`src/rtl/gray_updown_counter_pkg.sv`:
```
// -----------------------------------------------------------------------------
// gray_pkg
// Shared helpers for Gray-coded counters and pointer synchronisers.
//   bin2gray / gray2bin : conversions on values up to MAX_W bits. Narrower
//                         values are passed zero-extended, which leaves the
//                         result correct for any width 1..MAX_W.
//   MODE_WRAP / MODE_SAT: encodings for the counter's SATURATE parameter.
// -----------------------------------------------------------------------------
package gray_pkg;

    localparam int unsigned MAX_W     = 32;
    localparam int unsigned MODE_WRAP = 0;
    localparam int unsigned MODE_SAT  = 1;

    function automatic logic [MAX_W-1:0] bin2gray(input logic [MAX_W-1:0] b);
        return b ^ (b >> 1);
    endfunction

    // Each binary bit is the XOR of all Gray bits at or above it.
    function automatic logic [MAX_W-1:0] gray2bin(input logic [MAX_W-1:0] g);
        logic [MAX_W-1:0] b;
        b[MAX_W-1] = g[MAX_W-1];
        for (int i = MAX_W - 2; i >= 0; i--) begin
            b[i] = b[i+1] ^ g[i];
        end
        return b;
    endfunction

endpackage

```
`src/rtl/gray_updown_counter_if.sv`:
```
// -----------------------------------------------------------------------------
// gray_updown_counter_if
// Control and count bus of the Gray up/down counter.
//   clr, load, load_gray, enable, up : controls into the counter
//   bin_count, gray_count, tc        : registered results out of the counter
// master = the block driving controls; slave = the counter itself.
// -----------------------------------------------------------------------------
interface gray_updown_counter_if #(
    parameter int unsigned WIDTH = 4
);
    logic             clr;
    logic             load;
    logic [WIDTH-1:0] load_gray;
    logic             enable;
    logic             up;
    logic [WIDTH-1:0] bin_count;
    logic [WIDTH-1:0] gray_count;
    logic             tc;

    modport master (
        output clr, load, load_gray, enable, up,
        input  bin_count, gray_count, tc
    );

    modport slave (
        input  clr, load, load_gray, enable, up,
        output bin_count, gray_count, tc
    );
endinterface

```
`src/rtl/gray_updown_counter_gray2bin_dec.sv`:
```
// -----------------------------------------------------------------------------
// gray2bin_dec
// Purely combinational Gray-to-binary decoder (XOR prefix from the MSB down).
//   i_gray : Gray-coded input, WIDTH bits
//   o_bin  : binary equivalent, WIDTH bits
// -----------------------------------------------------------------------------
module gray2bin_dec #(
    parameter int unsigned WIDTH = 4
) (
    input  logic [WIDTH-1:0] i_gray,
    output logic [WIDTH-1:0] o_bin
);

    logic [WIDTH-1:0] w_bin;

    assign w_bin[WIDTH-1] = i_gray[WIDTH-1];

    // Ripple the XOR downward; each bit depends on the one above it.
    for (genvar i = WIDTH - 2; i >= 0; i--) begin : g_prefix
        assign w_bin[i] = w_bin[i+1] ^ i_gray[i];
    end

    assign o_bin = w_bin;

endmodule

```
`src/rtl/gray_updown_counter.sv`:
```
// -----------------------------------------------------------------------------
// gray_updown_counter
// Up/down counter whose Gray output comes straight from a flop, so it can be
// sampled safely in another clock domain. Supports synchronous clear, load of
// a Gray-coded value, wrap or saturate at the endpoints, and a terminal-count
// pulse aligned with the output update that hit the endpoint.
//   clk   : rising-edge clock
//   rst_n : asynchronous active-low reset (loads RESET_VAL)
//   bus   : slave modport carrying clr/load/load_gray/enable/up in and
//           bin_count/gray_count/tc out
// Per-cycle priority: clr > load > enable > hold.
// WIDTH must be in 2..32.
// -----------------------------------------------------------------------------
module gray_updown_counter
    import gray_pkg::*;
#(
    parameter int unsigned      WIDTH     = 4,
    parameter int unsigned      SATURATE  = MODE_WRAP,
    parameter logic [WIDTH-1:0] RESET_VAL = '0
) (
    input  logic                  clk,
    input  logic                  rst_n,
    gray_updown_counter_if.slave  bus
);

    localparam logic [WIDTH-1:0] ALL_ONES  = '1;
    localparam logic [MAX_W-1:0] RST_G32   = bin2gray(MAX_W'(RESET_VAL));
    localparam logic [WIDTH-1:0] RST_GRAY  = RST_G32[WIDTH-1:0];
    localparam bit               SAT_MODE  = (SATURATE == MODE_SAT);

    logic [WIDTH-1:0] r_bin;
    logic [WIDTH-1:0] r_gray;
    logic             r_tc;

    logic [WIDTH-1:0] w_load_bin;
    logic [WIDTH-1:0] w_next_bin;
    logic [WIDTH-1:0] w_next_gray;
    logic             w_next_tc;

    gray2bin_dec #(
        .WIDTH (WIDTH)
    ) u_load_dec (
        .i_gray (bus.load_gray),
        .o_bin  (w_load_bin)
    );

    always_comb begin
        w_next_bin = r_bin;
        w_next_tc  = 1'b0;
        if (bus.clr) begin
            w_next_bin = '0;
        end else if (bus.load) begin
            w_next_bin = w_load_bin;
        end else if (bus.enable) begin
            if (bus.up) begin
                if (r_bin == ALL_ONES) begin
                    // Endpoint: flag it, then either hold or wrap to zero.
                    w_next_tc  = 1'b1;
                    w_next_bin = SAT_MODE ? r_bin : '0;
                end else begin
                    w_next_bin = r_bin + 1'b1;
                end
            end else begin
                if (r_bin == '0) begin
                    w_next_tc  = 1'b1;
                    w_next_bin = SAT_MODE ? r_bin : ALL_ONES;
                end else begin
                    w_next_bin = r_bin - 1'b1;
                end
            end
        end
    end

    // Gray is computed from the next binary value so both views update on
    // the same edge and gray_count has no logic after its flop.
    assign w_next_gray = w_next_bin ^ (w_next_bin >> 1);

    always_ff @(posedge clk or negedge rst_n) begin
        if (!rst_n) begin
            r_bin  <= RESET_VAL;
            r_gray <= RST_GRAY;
            r_tc   <= 1'b0;
        end else begin
            r_bin  <= w_next_bin;
            r_gray <= w_next_gray;
            r_tc   <= w_next_tc;
        end
    end

    assign bus.bin_count  = r_bin;
    assign bus.gray_count = r_gray;
    assign bus.tc         = r_tc;

endmodule

```
`src/flat_wrapper.sv`:
```
// flat-port wrapper written by rule: the top's interface ports become plain ports
module gray_updown_counter_flat import gray_pkg::*;
#(
    parameter int unsigned      WIDTH     = 4,
    parameter int unsigned      SATURATE  = MODE_WRAP,
    parameter logic [WIDTH-1:0] RESET_VAL = '0
)
  (clk, rst_n, bus_clr, bus_load, bus_load_gray, bus_enable, bus_up, bus_bin_count, bus_gray_count, bus_tc);
  gray_updown_counter_if #(.WIDTH(WIDTH)) bus_i ();
  input  logic clk;
  input  logic rst_n;
  input wire logic [$bits(bus_i.clr)-1:0] bus_clr;
  input wire logic [$bits(bus_i.load)-1:0] bus_load;
  input wire logic [$bits(bus_i.load_gray)-1:0] bus_load_gray;
  input wire logic [$bits(bus_i.enable)-1:0] bus_enable;
  input wire logic [$bits(bus_i.up)-1:0] bus_up;
  output wire logic [$bits(bus_i.bin_count)-1:0] bus_bin_count;
  output wire logic [$bits(bus_i.gray_count)-1:0] bus_gray_count;
  output wire logic [$bits(bus_i.tc)-1:0] bus_tc;
  assign bus_i.clr = bus_clr;
  assign bus_i.load = bus_load;
  assign bus_i.load_gray = bus_load_gray;
  assign bus_i.enable = bus_enable;
  assign bus_i.up = bus_up;
  assign bus_bin_count = bus_i.bin_count;
  assign bus_gray_count = bus_i.gray_count;
  assign bus_tc = bus_i.tc;
  gray_updown_counter #(.WIDTH(WIDTH), .SATURATE(SATURATE), .RESET_VAL(RESET_VAL)) u_core (.clk(clk), .rst_n(rst_n), .bus(bus_i));
endmodule
```
`config.mk`:
```
export PLATFORM = asap7
export DESIGN_NAME = gray_updown_counter_flat
export DESIGN_NICKNAME = d
export VERILOG_FILES = /design/src/rtl/gray_updown_counter_pkg.sv /design/src/rtl/gray_updown_counter_if.sv /design/src/rtl/gray_updown_counter_gray2bin_dec.sv /design/src/rtl/gray_updown_counter.sv /design/src/flat_wrapper.sv
export SDC_FILE = /design/constraint.sdc
export NUM_CORES = 1
export LEC_CHECK = 0
export ABC_AREA = 0
export BUFFER_PORTS_ARGS = -buffer_cell BUFx2_ASAP7_75t_R
export CAP_MARGIN = 20
export CORE_AREA = 1.2 1.2 5.3 5.5
export CORNER = TC
export CTS_CLUSTER_SIZE = 20
export DETAILED_ROUTE_END_ITERATION = 6
export DIE_AREA = 0 0 6.5 6.7
export PLACE_DENSITY = 0.79
export SETUP_SLACK_MARGIN = 40.0
export SLEW_MARGIN = 20
export SYNTH_ARGS = -nofsm -noshare
export SYNTH_HDL_FRONTEND = slang
export SYNTH_SLANG_ARGS = --single-unit
```
`constraint.sdc`:
```
# times in ps, capacitances in fF
create_clock -name clk -period 565 [get_ports clk]
set_input_delay 84.75 -clock clk [delete_from_list [all_inputs] [get_ports clk]]
set_output_delay 84.75 -clock clk [all_outputs]
set_load 2 [all_outputs]
```
==> results of run 1 <==
-- worst max-delay path: cells and delay by family, from the launching register on --
family           cells  cell delay, ps
flip-flops           1              85
XOR/XNOR             2              65
AND/OR/NAND/NOR      2              63
AO/OA/AOI/OAI        1              21
-- through the flow --
stage	power [mW]	setup WS, ps
finish	0.0454	311
global route	0.0475	306
CTS	0.0457	311
detailed placement	0.0353	283
global placement	0.0351	284
floorplan	0.0304	318
-- layout make-up --
class | count | area, um^2 | share of cell area
Tie cell | 8 | 0.350 | 0.0327
Tap cell | 30 | 0.875 | 0.0817
Inverter | 14 | 0.671 | 0.0627
Timing Repair Buffer | 18 | 1.31 | 0.123
Multi-Input combinational cell | 35 | 4.24 | 0.396
Sequential cell | 8 | 3.03 | 0.283
Clock buffer | 3 | 0.219 | 0.0204
-- per-layer routing --
layer / wire length [um] / up-vias / part of all wire
M5: 8 / 0 / 0.057
M1: - / 240 / -
M4: 15 / 8 / 0.11
M2: 47 / 317 / 0.34
M3: 69 / 34 / 0.49
M7: 0 / - / 0
M6: 0 / 0 / 0
-- path summary, 6_finish.rpt --
check	startpoint	endpoint	slack, ps	depth (start not counted)
max in group asynchronous	rst_n	u_core.bus.bin_count[2]$_DFF_PN0_	508	1
worst min-delay path	rst_n	u_core.bus.gray_count[2]$_DFF_PN0_	44	1
worst min register to register	u_core.bus.bin_count[3]$_DFF_PN0_	u_core.bus.bin_count[3]$_DFF_PN0_	81	2
worst max register to register	u_core.bus.bin_count[0]$_DFF_PN0_	u_core.bus.gray_count[1]$_DFF_PN0_	311	5
worst max-delay path	u_core.bus.bin_count[0]$_DFF_PN0_	u_core.bus.gray_count[1]$_DFF_PN0_	311	5
min in group clk	bus_enable	u_core.bus.tc$_DFF_PN0_	74	2
-- power breakdown --
group          internal [mW]  switching [mW]  leakage [nW]
combinational        0.00848         0.00940          4.88
sequential            0.0152         0.00179          1.30
clock                0.00541         0.00508         0.205
total                 0.0291          0.0163          6.39
-- layout by cell type (no fill, tap or decap) --
cell,count
AND2x2,1
AND3x1,1
AND4x1,5
AND4x2,1
AO21x1,4
AOI211x1,3
AOI21x1,2
BUFx2,21
DFFASRHQNx1,8
INVx1,11
INVx2,2
INVx3,1
NAND2x1,1
NOR2x1,1
NOR3x1,1
OA211x2,1
OA21x2,1
OAI21x1,1
OR3x1,1
OR3x2,1
OR4x1,3
TIEHIx1,8
XNOR2x1,2
XNOR2x2,2
XOR2x1,1
XOR2x2,2
-- cell families after synthesis --
group                     after synthesis
buffers and inverters                  16
AOI/OAI and AO/OA                      12
xor gates and xnor gates                7
and+or+nand+nor                        16
other                                   1
DFF                                     8
-- state kept, by name, summed over array words and instances (netlist names) --
register,cells
u_core.bus.bin_count,4
u_core.bus.gray_count,3
u_core.bus.tc,1
==> summary.md, run 1 <==
| Metric | Value |
|---|---|
| Port Buffers | 18 |
| Primary FF master, synth | DFFASRHQNx1 |
| Drt first pass iters | 2 |
| Post-Syn Area per Cell | 0.139 um^2 |
| Adder-cell area share of the yosys netlist | 0 |
| Critical Path RT | 582 ps |
| Top-count cell post-synth | INVx1 |
| M3 Use GR | 0.0899 |
| CTS-repair resized insts | 0 |
| Max Cap Violations | 0 |
| Final cell utilization of the core | 0.652 |
| Placed cell area | 10.5 um^2 |
| Total number of vias | 599 |
| WP data arrival | 271 ps |
| CP Class | reg2reg |
| Placed insts | 113 |
| Slowest CP cell | DFFASRHQNx1 |
| Final Critical Period | 254 ps |
| RSZ-0062 raised after global routing | false |
| Routed wire per std cell | 1.21 um |
| Antenna Nets Post-Route | 0 |
| GP Congestion | 0.493 |
| Clock Path Buffers | 2 |
| Total CTS buffers | 3 |
| Tcrit/Tclk final | 0.450 |
| Most frequent cells after synthesis | INVx1, DFFASRHQNx1, AND4x1 |
| Yosys warnings | 1 |
| Latest clock arrival within the worst-skew pair | 36 ps |
| Final setup TNS | 0 ps |
| Compound-Gate Fraction of Synth Area | 0.173 |
| Worst-case clock skew | 1.30 ps |
| Largest net degree at the start of global routing | 11 |
| PwrDens | 4240 mW/mm^2 |
| Via-to-Cell Ratio | 5.16 |
| Fraction of registers with async set/reset | 1.00 |
| Die height | 6.70 um |
| Detailed placement HPWL | 123 um |
| Xor and xnor area share after synthesis | 0.140 |
| Initial core utilization | 0.508 |
| CTS H-tree depth | 1 |
| CP peak stage delay | 85 ps |
| CTS tree | done |
| Register area share after synthesis | 0.364 |
| FP Rows | 15 |
| First-pass GRT wire length | 247 um |
| M4 Track Usage GR | 0.0233 |
| Hold Buf Count CTS | 0 |
| Final cell count without fillers | 116 |
| Flops & latches, synth | 8 |
| Hold Slack | 43.9 ps |
| # diodes | 0 |
| Fillers | 96 |
| I/O Pins | 19 |
| Netlist cell types | 27 |
| Root Driver | BUFx2 |
| Area contributors post-synth | DFFASRHQNx1, AOI211x1, AND4x1, INVx1, AO21x1 |
| Overall routing resource usage | 0.0437 |
| Largest family of logic cells by synthesized area | simple AND/OR/NAND/NOR gates |
| HP Class | in2async |
| CORE AREA | 16.4 um^2 |
| Fin. Hold Viols | 0 |
| Post-route cell area | 10.7 um^2 |
| Vias in the first global route | 624 |
| Synth area leader | DFFASRHQNx1 |
| Worst-path fanout max | 5 |
| CTS Sinks | 8 |
| Final setup fails | 0 |
| Worst vdd ir | 1.64 mV |
| Status | finished, final reports clean |
| CP Launch Type | flop |
| Postcts setup bufs | 0 |
| First DRT Iteration DRCs | 12 |
| WL final | 140 um |
| Leakage | 6.39 nW |
| CP Capture Type | flop |
| Area of the mapped netlist | 8.33 um^2 |
| Area grow syn2layout | 28.5% |
| Die X | 6.50 um |
| Nets | 98 |
| Die ar. | 43.6 um^2 |
| Simple-gate share of the synthesized area | 0.196 |
| Gr ovfl total | 0 |
| Clock transition at path regs | 15 ps |
| Crit path cell chain | XOR2x1 > AND4x1 > OR3x2 > AOI21x1 > XNOR2x1 |
| DRC Markers | 0 |
| Pins Over Slew Limit | 0 |
| Rel. slew slack | 0.784 |
| Max frequency | 3.94 GHz |
| Post-synthesis cell count | 60 |
| M2 usage | 0.0851 |
| GR peak layer | M3 |
| Fraction of final layout cells sized beyond drive strength 1 | 0.384 |
| Slew @ Worst Pin | 69.0 ps |
| Post-synth top area share | 0.364 |
(Power assumes the default switching activity.)
==> inputs of run 2 (changes only) <==
--- a/config.mk
+++ b/config.mk
@@ -8,12 +8,12 @@
 export ABC_AREA = 0
 export BUFFER_PORTS_ARGS = -buffer_cell BUFx2_ASAP7_75t_R
 export CAP_MARGIN = 20
-export CORE_AREA = 1.2 1.2 5.3 5.5
+export CORE_MARGIN = 1.2
+export CORE_UTILIZATION = 45
 export CORNER = TC
 export CTS_CLUSTER_SIZE = 20
 export DETAILED_ROUTE_END_ITERATION = 6
-export DIE_AREA = 0 0 6.5 6.7
-export PLACE_DENSITY = 0.79
+export PLACE_DENSITY = 0.74
 export SETUP_SLACK_MARGIN = 40.0
 export SLEW_MARGIN = 20
 export SYNTH_ARGS = -nofsm -noshare
==> constraint.sdc (replaced) <==
# times in ps, capacitances in fF
create_clock -name clk -period 220 [get_ports clk]
set_input_delay 33 -clock clk [delete_from_list [all_inputs] [get_ports clk]]
set_output_delay 33 -clock clk [all_outputs]
set_load 2 [all_outputs]
==> summary.md, run 2 (synthesis gave the netlist of run 1 again) <==
| Metric | Value |
|---|---|
| I/O Pins | 19 (unchanged) |
| CTS H-tree depth | 1 (unchanged) |
| FP Rows | 15 (unchanged) |
| Top layer in use | M5 |
| Worst-case clock skew | 1.61 ps (+0.312 ps) |
| WL final | 174 um (+24%) |
| Drt first pass iters | 2 (unchanged) |
| Failing checks | negative setup slack |
| Leading cell type in the layout, fill and taps excluded | BUFx2 |
| Total CTS buffers | 3 (unchanged) |
| CP Capture Type | flop |
| Gr ovfl total | 0 (unchanged) |
| Die ar. | 44.9 um^2 (+3.1%) |
| Pins Over Slew Limit | 0 (unchanged) |
| Routed wire per std cell | 1.37 um (+14%) |
| CP Class | reg2reg |
| Slew @ Worst Pin | 61.0 ps (-7.98 ps) |
| Clock transition at path regs | 15 ps (about the same) |
| RSZ-0062 raised after global routing | true |
| CP Launch Type | flop |
| Tcrit/Tclk final | 1.09 (+0.637) |
| Pre-CTS setup slack | -24.5 ps (-308 ps) |
| M3 routed WL | 90 um (+30%) |
| WP data arrival | 258 ps (-14 ps) |
| # diodes | 0 (unchanged) |
| First DRT Iteration DRCs | 14 (+2) |
| Area of the multi-input gates | 4.27 um^2 (+0.69%) |
| CORE AREA | 17.1 um^2 (+4.0%) |
| Nets | 109 (+11%) |
| Antenna Nets Post-Route | 0 (unchanged) |
| Placed insts | 121 (+7.1%) |
| Initial core utilization | 0.488 (-0.0195) |
| Final setup fails | 5 (+5) |
| Storage element area | 3.03 um^2 (unchanged) |
| Leakage | 8.47 nW (+33%) |
| Overall routing resource usage | 0.0552 (+0.0115) |
| Fin. Hold Viols | 0 (unchanged) |
| Most frequent cells in the layout | BUFx2, INVx1, BUFx3 |
| Fraction of final layout cells sized beyond drive strength 1 | 0.485 (+0.101) |
| Status | finished, violations left |
| Setup ws final | -19.0 ps (-330 ps) |
| Largest net degree at the start of global routing | 9 (-2) |
| HP Class | in2async |
| Die X | 6.70 um (+3.1%) |
| Latest clock arrival within the worst-skew pair | 37 ps (about the same) |
| Vias in the first global route | 674 (+8.0%) |
| Rel. slew slack | 0.809 (+0.0249) |
| First-pass GRT wire length | 297 um (+20%) |
| Wire length on M2 | 56 um (+19%) |
| Fillers | 101 (+5.2%) |
| Worst-path fanout max | 5 (unchanged) |
| PwrDens | 10,800 mW/mm^2 (+150%) |
| Clock Path Buffers | 2 (unchanged) |
| Port Buffers | 18 (unchanged) |
| Final cell count without fillers | 127 (+9.5%) |
| DRC Markers | 0 (unchanged) |
| Max frequency | 4.18 GHz (+6.3%) |
| CTS tree | done |
| Critical Path RT | 239 ps (-344 ps) |
| CTS Sinks | 8 (unchanged) |
| GP Congestion | 0.454 (-7.9%) |
| WL M4 | 12 um (-20%) |
| Max Cap Violations | 0 (unchanged) |
| Die height | 6.70 um (about the same) |
| Detailed placement HPWL | 151 um (+23%) |
| Worst vdd ir | 2.41 mV (+47%) |
| Via-to-Cell Ratio | 5.24 (+1.4%) |
| Number of flip-flops in the largest register | 4 (unchanged) |
| Final Critical Period | 239 ps (-15.0 ps) |
| Area grow syn2layout | 44.0% |
| Total number of vias | 665 (+11%) |
| Root Driver | BUFx2 |
==> run 2: layout make-up <==
type	count	share of cell area
repair buffers	29	0.213
multi-input cells	35	0.356
well taps	30	0.0730
inverters	14	0.0572
clock buffers	3	0.0182
tie cells	8	0.0292
flip-flops and latches	8	0.253
==> run 2: metal layers <==
metal	vias up	track usage
M1	261	-
M2	356	0.0962
M3	35	0.119
M4	13	0.0204
M5	0	0.0349
M6	0	0
M7	-	0
==> run 2: through the flow <==
stage	cell area (um^2)	total power [mW]	setup TNS, ps	utilization	hold slack [ps]
2_1_floorplan	8.65	0.0784	-53.2	-	11.8
3_3_place_gp	11.2	0.0958	-72.0	0.656	32.7
3_5_place_dp	11.2	0.0967	-86.4	0.656	33.3
4_1_cts	11.8	0.128	-67.9	0.692	6.62
5_1_grt	12.0	0.135	-100	0.703	7.34
6_report	12.0	0.129	-65.0	0.703	7.51
==> run 2: timing repair <==
action,CTS,global route
setup buffers,1,1
hold buffers,1,0
endpoints found under the setup margin,12,13
resized for setup,7,3
pin swaps,3,1
endpoints found under the hold margin,8,0
==> run 2: path summary, 6_finish.rpt <==
path | start | to | slack [ps] | cells past startpoint
max | u_core.bus.bin_count[0]$_DFF_PN0_ | u_core.bus.gray_count[1]$_DFF_PN0_ | -19 | 5
min | rst_n | u_core.bus.gray_count[1]$_DFF_PN0_ | 8 | 2
max reg2reg | u_core.bus.bin_count[0]$_DFF_PN0_ | u_core.bus.gray_count[1]$_DFF_PN0_ | -19 | 5
min reg2reg | u_core.bus.bin_count[3]$_DFF_PN0_ | u_core.bus.bin_count[3]$_DFF_PN0_ | 96 | 3
max in group asynchronous | rst_n | u_core.bus.bin_count[0]$_DFF_PN0_ | 199 | 2
min in group clk | bus_load_gray[0] | u_core.bus.gray_count[0]$_DFF_PN0_ | 25 | 3
==> run 2: power by group <==
group / switching [mW] / internal (mW) / leakage (nW)
logic: 0.0277 / 0.0308 / 6.96
clock network: 0.0140 / 0.0139 / 0.205
registers: 0.00375 / 0.0391 / 1.30
==> run 2: critical path: stages, from the launching register on <==
cell and delay (ps):
DFFASRHQNx1 82, XOR2x1 38, AND4x1 21, OR3x2 35, AOI21x1 20, XNOR2x1 24
==> inputs of run 3 (changes only) <==
--- a/config.mk
+++ b/config.mk
@@ -6,7 +6,7 @@
 export NUM_CORES = 1
 export LEC_CHECK = 0
 export ABC_AREA = 0
-export BUFFER_PORTS_ARGS = -buffer_cell BUFx2_ASAP7_75t_R
+export BUFFER_PORTS_ARGS = -buffer_cell BUFx3_ASAP7_75t_R
 export CAP_MARGIN = 20
 export CORE_MARGIN = 1.2
 export CORE_UTILIZATION = 45
==> summary.md, run 3 (synthesis gave the netlist of run 1 again) <==
| Metric | Value |
|---|---|
| Leakage | 9.86 nW (+16%) |
| Overall routing resource usage | 0.0547 (-0.000505) |
| # diodes | 0 (unchanged) |
| Die height | 6.70 um (unchanged) |
| First-pass GRT wire length | 303 um (+2.0%) |
| CTS H-tree depth | 1 (unchanged) |
| Final setup TNS | -69.7 ps (-4.66 ps) |
| Tcrit/Tclk final | 1.10 (+0.0114) |
| Placed insts | 122 (+0.83%) |
| CP Capture Type | flop |
| RSZ-0062 raised after global routing | true |
| Initial core utilization | 0.488 (unchanged) |
| Worst-path fanout max | 5 (unchanged) |
| Max frequency | 4.14 GHz (-1.0%) |
| Via-to-Cell Ratio | 5.35 (+2.1%) |
| Final cell count without fillers | 130 (+2.4%) |
| Max Cap Violations | 0 (unchanged) |
| FP Rows | 15 (unchanged) |
| Worst-case clock skew | 1.81 ps (+0.203 ps) |
| Psw | 47.0 uW (+3.4%) |
| Most frequent cells in the layout | BUFx3, INVx1, DFFASRHQNx1, TIEHIx1, BUFx6f |
| HP Class | in2async |
| Final Critical Period | 242 ps (+2.50 ps) |
| Antenna Nets Post-Route | 0 (unchanged) |
| GP Congestion | 0.452 (-0.62%) |
| Root Driver | BUFx2 |
| Worst vdd ir | 2.47 mV (+2.2%) |
| Number of flip-flops in the largest register | 4 (unchanged) |
| Failing checks | negative setup slack |
| Drt first pass iters | 2 (unchanged) |
| Seq pwr share | 0.315 (-0.016) |
| WL M4 | 17 um (+42%) |
| Largest net degree at the start of global routing | 9 (unchanged) |
| Net Sw Frac | 0.343 (-0.00871) |
| Die X | 6.70 um (unchanged) |
| Fillers | 84 (-17%) |
| First DRT Iteration DRCs | 7 (-7) |
| Combinational power share | 0.478 (+0.026) |
| Overall Power | 137 uW (+6.0%) |
| Clock Path Buffers | 2 (unchanged) |
| M3 routed WL | 92 um (+2.2%) |
| Routed wire per std cell | 1.33 um (-2.9%) |
| Critical Path RT | 240 ps (+2 ps) |
| Final cell utilization of the core | 0.741 (+0.0385) |
| Total CTS buffers | 3 (unchanged) |
| WL final | 173 um (-0.57%) |
| Clock Power Share | 0.207 (-0.009) |
| CTS Sinks | 8 (unchanged) |
| Critical Path Start | u_core.bus.bin_count[0]$_DFF_PN0_ |
| Rel. slew slack | 0.803 (-0.00612) |
| Wire length on M2 | 53 um (-5.4%) |
| Detailed placement HPWL | 140 um (-6.8%) |
| Setup ws final | -21.5 ps (-2.50 ps) |
| Latest clock arrival within the worst-skew pair | 37 ps (about the same) |
| Post-route cell area | 12.6 um^2 (+5.5%) |
| I/O Pins | 19 (unchanged) |
| Port Buffers | 18 (unchanged) |
| Slew @ Worst Pin | 63.0 ps (+1.96 ps) |
| Clock transition at path regs | 16 ps (about the same) |
| CORE AREA | 17.1 um^2 (unchanged) |
| Area grow syn2layout | 51.8% |
| Placed cell area | 11.5 um^2 (+3.1%) |
| Leading cell type in the layout, fill and taps excluded | BUFx3 |
| CP Launch Type | flop |
| Status | finished, violations left |
| Total number of vias | 695 (+4.5%) |
| Fin. Hold Viols | 0 (unchanged) |
| Gr ovfl total | 0 (unchanged) |
| WP data arrival | 262 ps (+4 ps) |
| Final setup fails | 6 (+1) |
| PwrDens | 10,800 mW/mm^2 (+0.48%) |
| DRC Markers | 0 (unchanged) |
| Internal Power | 90.0 uW (+7.4%) |
| Fraction of final layout cells sized beyond drive strength 1 | 0.510 (+0.0255) |
| Vias in the first global route | 730 (+8.3%) |
| Die ar. | 44.9 um^2 (unchanged) |
| Pins Over Slew Limit | 0 (unchanged) |
| FF-to-FF Start | u_core.bus.bin_count[0]$_DFF_PN0_ |
| CP Class | reg2reg |
| Nets | 112 (+2.8%) |
| CTS tree | done |
## run 3: changes by cell type in the layout (fill, tap and decap cells not counted)
| cell | previous run | this run |
|---|---|---|
| BUFx2 | 18 | 4 |
| INVx1 | 10 | 9 |
| BUFx3 | 10 | 24 |
| INVx2 | 3 | 4 |
| BUFx6f | 4 | 7 |
## run 3: per-stage QoR
stage | hold WS, ps | setup slack (ps)
floorplan | 11.8 | -21.9
CTS | 2.98 | -18.8
global route | 2.95 | -29.3
global placement | 28.8 | -22.3
finish | 2.81 | -21.5
detailed placement | 29.2 | -24.3
## run 3: layout make-up
cell class | instances | area, um^2 | area share
clock buffer | 3 | 0.219 | 0.0173
inverter | 14 | 0.700 | 0.0554
multi-input combinational | 35 | 4.27 | 0.338
sequential | 8 | 3.03 | 0.240
tap | 30 | 0.875 | 0.0692
tie | 8 | 0.350 | 0.0277
timing repair buffer | 32 | 3.19 | 0.253
## run 3: what timing repair did
action / in CTS / in global routing
setup buffers: 3 / 1
hold buffers: 1 / 0
pin swaps: 6 / 4
hold endpoints to repair: 8 / 0
setup endpoints to repair: 13 / 13
gates resized for setup: 6 / 4
## run 3: critical path, cell delays in order, from the launching register on
cell,delay (ps)
DFFASRHQNx1,83
XOR2x1,40
AND4x1,22
OR3x2,35
AOI21x1,20
XNOR2x1,24
## run 3: worst paths after layout
path,end,slack [ps],cells past startpoint
setup reg to reg,u_core.bus.gray_count[1]$_DFF_PN0_,-22,5
setup / recovery,u_core.bus.gray_count[1]$_DFF_PN0_,-22,5
min in group clk,u_core.bus.gray_count[0]$_DFF_PN0_,23,3
hold reg to reg,u_core.bus.bin_count[3]$_DFF_PN0_,98,3
hold / removal,u_core.bus.gray_count[1]$_DFF_PN0_,3,2
max in group asynchronous,u_core.bus.bin_count[2]$_DFF_PN0_,203,2
## run 3: metal layers
metal | up-vias | global-route usage | share of wire
M1 | 269 | - | -
M2 | 371 | 0.0997 | 0.31
M3 | 44 | 0.118 | 0.53
M4 | 11 | 0.0233 | 0.098
M5 | 0 | 0.0259 | 0.058
M6 | 0 | 0 | 0
M7 | - | 0 | 0
## run 3: power by group through the flow
stage / clock network, mW / registers [mW] / logic [mW]
floorplan: 0 / 0.0438 / 0.0346
global placement: 0 / 0.0441 / 0.0568
detailed placement: 0 / 0.0443 / 0.0571
CTS: 0.0282 / 0.0432 / 0.0631
global route: 0.0295 / 0.0436 / 0.0690
finish: 0.0283 / 0.0431 / 0.0655
